**config.mk**
```make
export PLATFORM = asap7
export DESIGN_NAME = cmsdk_apb4_eg_master_interface
export DESIGN_NICKNAME = d
export VERILOG_FILES = /design/src/rtl/cmsdk_apb4_eg_master_interface.sv
export SDC_FILE = /design/constraint.sdc
export NUM_CORES = 1
export LEC_CHECK = 0
export BUFFER_PORTS_ARGS = -buffer_cell BUFx2_ASAP7_75t_R
export CORE_MARGIN = 1
export CORE_UTILIZATION = 45
export CORNER = TC
export CTS_CLUSTER_SIZE = 20
export DETAILED_ROUTE_END_ITERATION = 8
export GPL_TIMING_DRIVEN = 0
export MAX_ROUTING_LAYER = M5
export PLACE_DENSITY = 0.74
export SLEW_MARGIN = 20
export SYNTH_ARGS = -nofsm -noshare
export SYNTH_HDL_FRONTEND = slang
export SYNTH_SLANG_ARGS = --single-unit
```
**constraint.sdc**
```tcl
# times in ps, capacitances in fF
create_clock -name pclk -period 370 [get_ports pclk]
set_input_delay 37 -clock pclk [delete_from_list [all_inputs] [get_ports pclk]]
set_output_delay 37 -clock pclk [all_outputs]
set_load 2 [all_outputs]
```
**src/rtl/cmsdk_apb4_eg_master_interface.sv**
```systemverilog
// APB4 requester: turns single-beat valid/ready register commands into
// APB4 SETUP/ACCESS transfers, with wait states, slave errors and an optional pready timeout.
module cmsdk_apb4_eg_master_interface #(
    parameter int ADDRWIDTH = 12,
    parameter int TIMEOUT   = 256
) (
    input  logic                 pclk,
    input  logic                 preset,
    input  logic                 cmd_valid,
    output logic                 cmd_ready,
    input  logic                 cmd_write,
    input  logic [ADDRWIDTH-1:0] cmd_addr,
    input  logic [31:0]          cmd_wdata,
    input  logic [3:0]           cmd_strb,
    input  logic [2:0]           cmd_prot,
    output logic                 rsp_valid,
    input  logic                 rsp_ready,
    output logic [31:0]          rsp_rdata,
    output logic                 rsp_err,
    output logic                 rsp_timeout,
    output logic                 psel,
    output logic                 penable,
    output logic                 pwrite,
    output logic [ADDRWIDTH-1:0] paddr,
    output logic [31:0]          pwdata,
    output logic [3:0]           pstrb,
    output logic [2:0]           pprot,
    input  logic [31:0]          prdata,
    input  logic                 pready,
    input  logic                 pslverr
);

    // A zero TIMEOUT disables the abort; keep the counter at least one bit wide.
    localparam bit HAS_TO = (TIMEOUT > 0);
    localparam int CW     = HAS_TO ? $clog2(TIMEOUT + 1) : 1;
    localparam logic [CW-1:0] LIMIT = HAS_TO ? CW'(TIMEOUT - 1) : '0;

    typedef enum logic [1:0] {
        IDLE   = 2'd0,
        SETUP  = 2'd1,
        ACCESS = 2'd2,
        RESP   = 2'd3
    } state_t;

    state_t        state;
    logic [CW-1:0] tcnt;

    // Transfer sequencer; every output is a register updated here.
    always_ff @(posedge pclk) begin
        if (preset) begin
            state       <= IDLE;
            tcnt        <= '0;
            cmd_ready   <= 1'b1;
            rsp_valid   <= 1'b0;
            rsp_rdata   <= '0;
            rsp_err     <= 1'b0;
            rsp_timeout <= 1'b0;
            psel        <= 1'b0;
            penable     <= 1'b0;
            pwrite      <= 1'b0;
            paddr       <= '0;
            pwdata      <= '0;
            pstrb       <= '0;
            pprot       <= '0;
        end else begin
            unique case (state)
                IDLE: begin
                    if (cmd_valid && cmd_ready) begin
                        paddr     <= cmd_addr;
                        pwrite    <= cmd_write;
                        pwdata    <= cmd_wdata;
                        pprot     <= cmd_prot;
                        // Reads never carry strobes on APB4.
                        pstrb     <= cmd_write ? cmd_strb : 4'b0000;
                        psel      <= 1'b1;
                        penable   <= 1'b0;
                        cmd_ready <= 1'b0;
                        tcnt      <= '0;
                        state     <= SETUP;
                    end
                end
                SETUP: begin
                    penable <= 1'b1;
                    state   <= ACCESS;
                end
                ACCESS: begin
                    // A ready completer wins over a simultaneous timeout.
                    if (pready) begin
                        rsp_rdata   <= pwrite ? 32'h0 : prdata;
                        rsp_err     <= pslverr;
                        rsp_timeout <= 1'b0;
                        rsp_valid   <= 1'b1;
                        psel        <= 1'b0;
                        penable     <= 1'b0;
                        state       <= RESP;
                    end else if (HAS_TO && (tcnt == LIMIT)) begin
                        rsp_rdata   <= 32'h0;
                        rsp_err     <= 1'b1;
                        rsp_timeout <= 1'b1;
                        rsp_valid   <= 1'b1;
                        psel        <= 1'b0;
                        penable     <= 1'b0;
                        state       <= RESP;
                    end else begin
                        tcnt <= tcnt + CW'(1);
                    end
                end
                RESP: begin
                    if (rsp_ready) begin
                        rsp_valid <= 1'b0;
                        cmd_ready <= 1'b1;
                        state     <= IDLE;
                    end
                end
                default: state <= IDLE;
            endcase
        end
    end

endmodule
```
Yosys cells after proc, flatten, opt, wreduce, memory -nomap -nowiden. Index checks and enable logic that the tools add are counted.

Input port bits: 90. Output and inout port bits: 90. Bits in registers: 101. Word-level logic and storage cells: 66.

Multiplexer cells: 27. Eq/ne operators: 9. Add/sub/neg operators: 1. Reductions and logical operators: 15.

Operators with widths (count): 2-to-1 mux 32 bit (3); 2-to-1 mux 9 bit (3); one-hot mux 9 bit (2 select lines) (1); AND reduction 3 bit (5); 2-to-1 mux 1 bit (10); adder 9 x 1 -> 9 bit (second input constant) (1); == test 9 x 8 -> 1 bit (second input constant) (1); 2-to-1 mux 2 bit (4); inequality test 2 bit (second input constant) (4); one-hot mux 2 bit (4 select lines) (1); nonzero test 2 bit (4); one-hot mux 1 bit (2 select lines) (3); == test 2 bit (second input constant) (2); 2-to-1 mux 4 bit (1); AND reduction 2 bit (2); AND reduction 4 bit (1); inequality test 3 bit (second input constant) (1); one-hot mux 1 bit (3 select lines) (1); nonzero test 3 bit (1); == test 2 x 1 -> 1 bit (second input constant) (1); zero test 2 bit (1); logical AND 1 bit (1).

Logic depth before layout (Yosys ltp). Gate-level depths: netlist (run 1).

Depth after elaboration: 4. Gate-level depth with buffers: 7. Mapped depth without buffers: 5.

Worst setup path after synthesis (run 1). No wires, ideal clock.

Path type: register -> register. Start: register tcnt[0]. End: register rsp_rdata[19]. Clock period less this slack: 283.9 ps. Buffers on the path: 1. Stages on the path, launching flop included: 7. Data arrival time: 266.8 ps. Data required time: 352.8 ps. Library setup time: 17.2 ps. Path slack: 86.1 ps. Cells stage by stage: DFFHQNx1 OR3x2 OR4x2 AOI21x1 BUFx3 AND3x1 AO21x2.

Longest elaborated chain between the ends: 3.

RTL lines: from (decl) (RTL line 46) `logic [CW-1:0] tcnt;`; from (signal assigned) (RTL line 105) `tcnt <= tcnt + CW'(1);`; == test 9 x 8 -> 1 bit (RTL line 96) `end else if (HAS_TO && (tcnt == LIMIT)) begin`; nonzero test 2 bit (no line); AND reduction 2 bit (no line); to (signal assigned) (RTL line 89) `rsp_rdata <= pwrite ? 32'h0 : prdata;`; to (decl) (RTL line 18) `output logic [31:0] rsp_rdata,`.

Every way passes these cells. A chain may end at the register's enable or synchronous reset.

Worst setup path in the final report (run 1).
Start: register tcnt[0]. End: register rsp_rdata[5].

The elaborated chain is that of the path after synthesis.

==> summary.txt, run 1 <==
Status: finished, final reports clean
Most frequent cells in the layout: 232 x BUFx2, 101 x DFFHQNx1, 100 x INVx1
Lkg Pwr: 79.65 nW
Clk sinks: 101
Chip height: 13.74 µm
Least-Margin Pin Slew: 58.50 ps
Avg WL per Cell: 1.760 µm
DR WL M4: 91 µm
DR vias: 5,040
Final hold vios: 0
Gr usage total: 11.70%
R2r setup slk: 62 ps
Switching pwr: 0.1905 mW
WS Path Type: flop to flop
Register area share after synthesis: 47.47%
DIE WIDTH: 13.74 µm
PD cells: 8765 mW/mm²
Hold Startpoint: prdata[29]
Finish-stage setup viols: 0
Share of power burned in registers: 51.1%
Worst Path Max Fanout: 10
Vias/cell: 6.245
Max stage delay cell, worst path: DFFHQNx1
CTS Root Cell: BUFx4
Final core utilization: 60.24%
First-pass GRT wire length: 2.246 mm
# nets final: 807
Critical path arrival: 361 ps
Wire length on M3: 654 µm
Share of cells above drive strength 1: 55.76%
Area of the mapped netlist: 62.04 µm²
DRT iter0 DRCs: 90
Pint: 0.5245 mW
Initial Util: 45.81%
DP HPWL: 1.078 mm
# Post-CTS Setup Buffers: 0
Synth-to-layout area growth: 31.49%
Synth area leader: DFFHQNx1
Top cell type's share of synthesized area: 47.47%
WL M2: 543 µm
RR Startpoint: tcnt[0]
Slew HR: 81.72%
Number of max-cap violations: 0
Number of global-route vias before repair: 4,946
GPL Wtd Cong: 0.5853
1st-pass router iterations: 4
Leading cell type in the layout, fill and taps excluded: BUFx2
DRC viols: 0
CP peak stage delay: 72 ps
Setup Skew: 3.951 ps
Largest net degree at the start of global routing: 16
Synth top area cells: DFFHQNx1 47%, OA211x2 10%, OR2x2 7.2%
Sw Share: 26.64%
Slew Viols, Final: 0
Later-pin clock latency in the skew report: 65 ps
FMAX: 3.247 GHz
Post-synth top flop: DFFHQNx1
Asr flop ratio synth: 0%
Post-synthesis cell type count: 24
Comb pwr share: 22.6%
Placeable Area: 135.4 µm²
Number of top-level pins: 180
Die area: 188.8 µm²
Warnings from Yosys: 1
CTS buffer count: 9
Clock Pin Slew Worst Setup and Hold Paths: 27 ps
Grt total ovfl: 0
Number of H-tree levels: 3
Worst Hold Path Cells: 3
Reg2reg path depth: 6
Post-synthesis cell count: 497
Hold Crit Endpoint: rsp_rdata[29]
Clock Tree Buf Depth: 2
CTS tree: done
WP data required: 423 ps
Crit. Startpoint: tcnt[0]
Post-synth net total: 587
Setup_tns: 0 ps
RSZ-0062 raised after global routing: no
Worst reg2reg path endpoint: rsp_rdata[5]
Synthesized flop and latch total: 101
N_diodes: 0
Syn avg cell area: 0.1248 µm²
CP Cell Sequence: OR3x2 -> OR4x2 -> AOI21x1 -> BUFx3 -> AND3x1 -> AO21x2
VDD IR max: 0.003831 V
Final Power: 0.7150 mW
Port Buf Inserts: 179
Total detailed-routing wirelength: 1.420 mm
Part of the cycle the worst path needs: 83.24%
Worst setup EP type: flop
Startpoint types: flop
Clk pwr share: 26.3%
Worst min path class: input pin to flop
Post-route minimum period: 308.0 ps
# rows: 43
Post-route ant nets: 0
[power groups by stage]
| stage | Clock [mW] | Sequential (mW) | Combinational, mW |
|---|---|---|---|
| floorplan | 0 | 0.378 | 0.104 |
| global placement | 0 | 0.379 | 0.155 |
| detailed placement | 0 | 0.379 | 0.157 |
| CTS | 0.191 | 0.365 | 0.159 |
| global route | 0.199 | 0.366 | 0.170 |
| finish | 0.188 | 0.365 | 0.162 |
[through the flow]
step | std cells | cell area, µm² | setup slack (ps) | hold WS, ps
after floorplan | 497 | 62.04 | 86.06 | 49.52
after global placement | 762 | 77.59 | 67.54 | 58.02
after detailed placement | 762 | 77.59 | 62.53 | 58.21
after CTS | 786 | 80.04 | 61.98 | 0.1294
after global routing | 807 | 81.58 | 51.62 | 0.2572
final | 807 | 81.58 | 62.00 | 3.570
[synth_stat cells, types with 8 or more instances]
library cell	n
AND3x1	43
OA211x2	53
BUFx3	10
OR2x2	51
DFFHQNx1	101
NOR2x1	34
BUFx2	23
AO21x1	16
AND2x2	8
INVx1	100
AO21x2	29
[cell families after synthesis]
kind of cell / count (synthesis) / share of synthesized area [%]
simple gates: 152 / 21.67
compound gates: 110 / 19.46
buf+inv: 134 / 11.40
flops: 101 / 47.47
[layer usage]
metal | vias up | global-route usage, % | share of wire, %
M1 | 2032 | - | -
M2 | 2567 | 18.60 | 38
M3 | 299 | 17.39 | 46
M4 | 142 | 2.268 | 6.4
M5 | 0 | 5.931 | 9.2
M6 | 0 | - | 0
M7 | - | - | 0
[timing repair]
action,in CTS,in global routing
gates resized for setup,0,0
hold endpoints to repair,9,21
hold buffers,9,21
[worst max-delay path by stage]
stage	endpoint	slack, ps
finish	rsp_rdata[5]	62
global route	rsp_rdata[5]	52
CTS	rsp_rdata[27]	62
detailed placement	rsp_rdata[27]	63
global placement	rsp_rdata[27]	68
floorplan	rsp_rdata[19]	86
[worst max-delay path: cells and delay by family, from the launching register on]
family	cells	cell delay [ps]
and+or+nand+nor	3	139
AOI/OAI and AO/OA	2	47
DFF	1	72
buffers and inverters	1	35
[final cells by class]
cell class,count,area (µm²)
Buffer,34,2.697
Clock buffer,13,1.648
Clock inverter,2,0.1458
Fill cell,748,53.84
Inverter,100,4.374
Multi-Input combinational cell,262,25.52
Sequential cell,101,29.45
Tap cell,86,2.508
Timing Repair Buffer,209,15.24
[registers in the layout (all words and copies together), names as in the netlist]
name / cells
penable: 1
pwdata: 32
rsp_valid: 1
tcnt: 9
pwrite: 1
paddr: 12
pprot: 3
cmd_ready: 1
rsp_rdata: 32
rsp_err: 1
psel: 1
rsp_timeout: 1
state: 2
pstrb: 4
Note: power is estimated with default switching activity, not from simulation.
==> inputs of run 2 (changes only) <==
Settings changed: PLACE_DENSITY 0.74 to 0.77.
Clock period 370 ps to 250 ps, I/O delays scaled along.
==> run 2 against run 1 <==
Compared with the run above: the flow now finishes with violations (negative setup slack); critical endpoint is now rsp_rdata[30]; largest cell class unchanged; final area grew 4.5%; clock-buffer cell count is the same; hold slack lost 1.1 ps; worst setup slack lost 94 ps; combinational power grew 62%.
==> summary.txt, run 2 (synthesized netlist as in run 1, its figures left out) <==
Avg WL per Cell: 1.787 µm
WP data required: 304 ps
PnR worst setup slack: -31.72 ps
Most frequent cells in the layout: 229 x BUFx2, 101 x DFFHQNx1, 99 x INVx1
CTS tree: done
Synth-to-layout area growth: 37.37%
Number of global-route vias before repair: 5,101
Final hold vios: 0
Reg2reg path depth: 7
Total detailed-routing wirelength: 1.490 mm
Number of top-level pins: 180
First-pass GRT wire length: 2.386 mm
WL M2: 565 µm
Part of the cycle the worst path needs: 112.7%
CTS Root Cell: BUFx4
Share of cells above drive strength 1: 57.62%
Worst min path class: input pin to flop
Largest net degree at the start of global routing: 17
Slew HR: 81.35%
Lkg Pwr: 87.05 nW
Chip height: 13.74 µm
DR vias: 5,154
Clk sinks: 101
N_diodes: 0
Critical path arrival: 336 ps
Initial Util: 45.81%
DP HPWL: 1.093 mm
DIE WIDTH: 13.74 µm
# nets final: 833
Placeable Area: 135.4 µm²
Slew Viols, Final: 0
WHS: 2.507 ps
Worst Path Max Fanout: 5
Port Buf Inserts: 179
Max Used Layer: M5
Later-pin clock latency in the skew report: 67 ps
DRT iter0 DRCs: 133
Leading cell type in the layout, fill and taps excluded: BUFx2
Startpoint types: flop
PD cells: 13,210 mW/mm²
Die area: 188.8 µm²
Setup Skew: 5.269 ps
Gr usage total: 12.50%
Worst Hold Path Cells: 4
Largest regs: pwdata (32), rsp_rdata (32), paddr (12)
Least-Margin Pin Slew: 59.68 ps
Grt total ovfl: 0
Clock Tree Buf Depth: 2
Vias/cell: 6.180
# rows: 43
FMAX: 3.550 GHz
VDD IR max: 0.005438 V
DRC viols: 0
CTS buffer count: 9
Finish-stage setup viols: 46
GPL Wtd Cong: 0.5885
Number of H-tree levels: 3
Worst setup EP type: flop
DR WL M4: 93 µm
Status: complete, but fails checks
Wire length on M3: 711 µm
Post-route minimum period: 281.7 ps
Post-route ant nets: 0
1st-pass router iterations: 4
Failing checks: negative setup slack
Number of max-cap violations: 0
RSZ-0062 raised after global routing: yes
Clock Pin Slew Worst Setup and Hold Paths: 31 ps
Setup_tns: -1094 ps
WS Path Type: flop to flop
[run 2: report_power, final]
part / total [mW] / internal [mW] / switching [mW] / leakage, nW
Combinational: 0.262 / 0.138 / 0.123 / 61.6
Sequential: 0.540 / 0.528 / 0.0116 / 22.5
Clock: 0.324 / 0.162 / 0.163 / 2.99
[run 2: worst paths after layout]
check | start | endpoint | slack (ps)
worst max-delay path | tcnt[5] | rsp_rdata[30] | -32
worst min-delay path | cmd_strb[3] | pstrb[3] | 3
worst max register to register | tcnt[5] | rsp_rdata[30] | -32
worst min register to register | tcnt[6] | tcnt[6] | 59
[run 2: what timing repair did]
action                                  CTS  global route
pin swaps                                25             2
gates resized for setup                  25            13
endpoints found under the setup margin   94            89
endpoints found under the hold margin    36             1
hold buffers                             35             1
cloned                                    4             0
setup buffers                            13             5
[run 2: critical path: stages (launching register included)]
cell and delay, ps:
DFFHQNx1 65, OR4x1 43, OR4x2 52, AOI21x1 20
BUFx6f 24, BUFx3 22, AND3x1 24, AO21x2 16
[run 2: cell type report]
cell class              count  area [µm²]
flip-flops and latches    101       29.45
repair buffers            235       17.48
plain buffers              34       3.630
multi-input cells         262       25.53
fillers                   706       50.20
well taps                  86       2.508
inverters                 100       4.389
clock buffers              13       1.983
clock inverters             3      0.2479
[run 2: through the flow]
stage	setup WS [ps]	instance area [µm²]	total power, mW	utilization, %	instances
final	-31.72	85.22	1.126	62.93	834
after global routing	-39.66	85.22	1.157	62.93	834
after CTS	-32.06	84.53	1.126	62.42	830
after detailed placement	-49.94	77.67	0.7951	57.35	762
after global placement	-47.64	77.67	0.7924	57.35	762
after floorplan	-28.64	62.11	0.7146	-	497
[run 2: routing by layer]
layer | GRT usage, % | up-vias
M2 | 20.19 | 2606
M1 | - | 2085
M5 | 5.431 | 0
M4 | 2.435 | 138
M6 | - | 0
M7 | - | -
M3 | 18.97 | 325
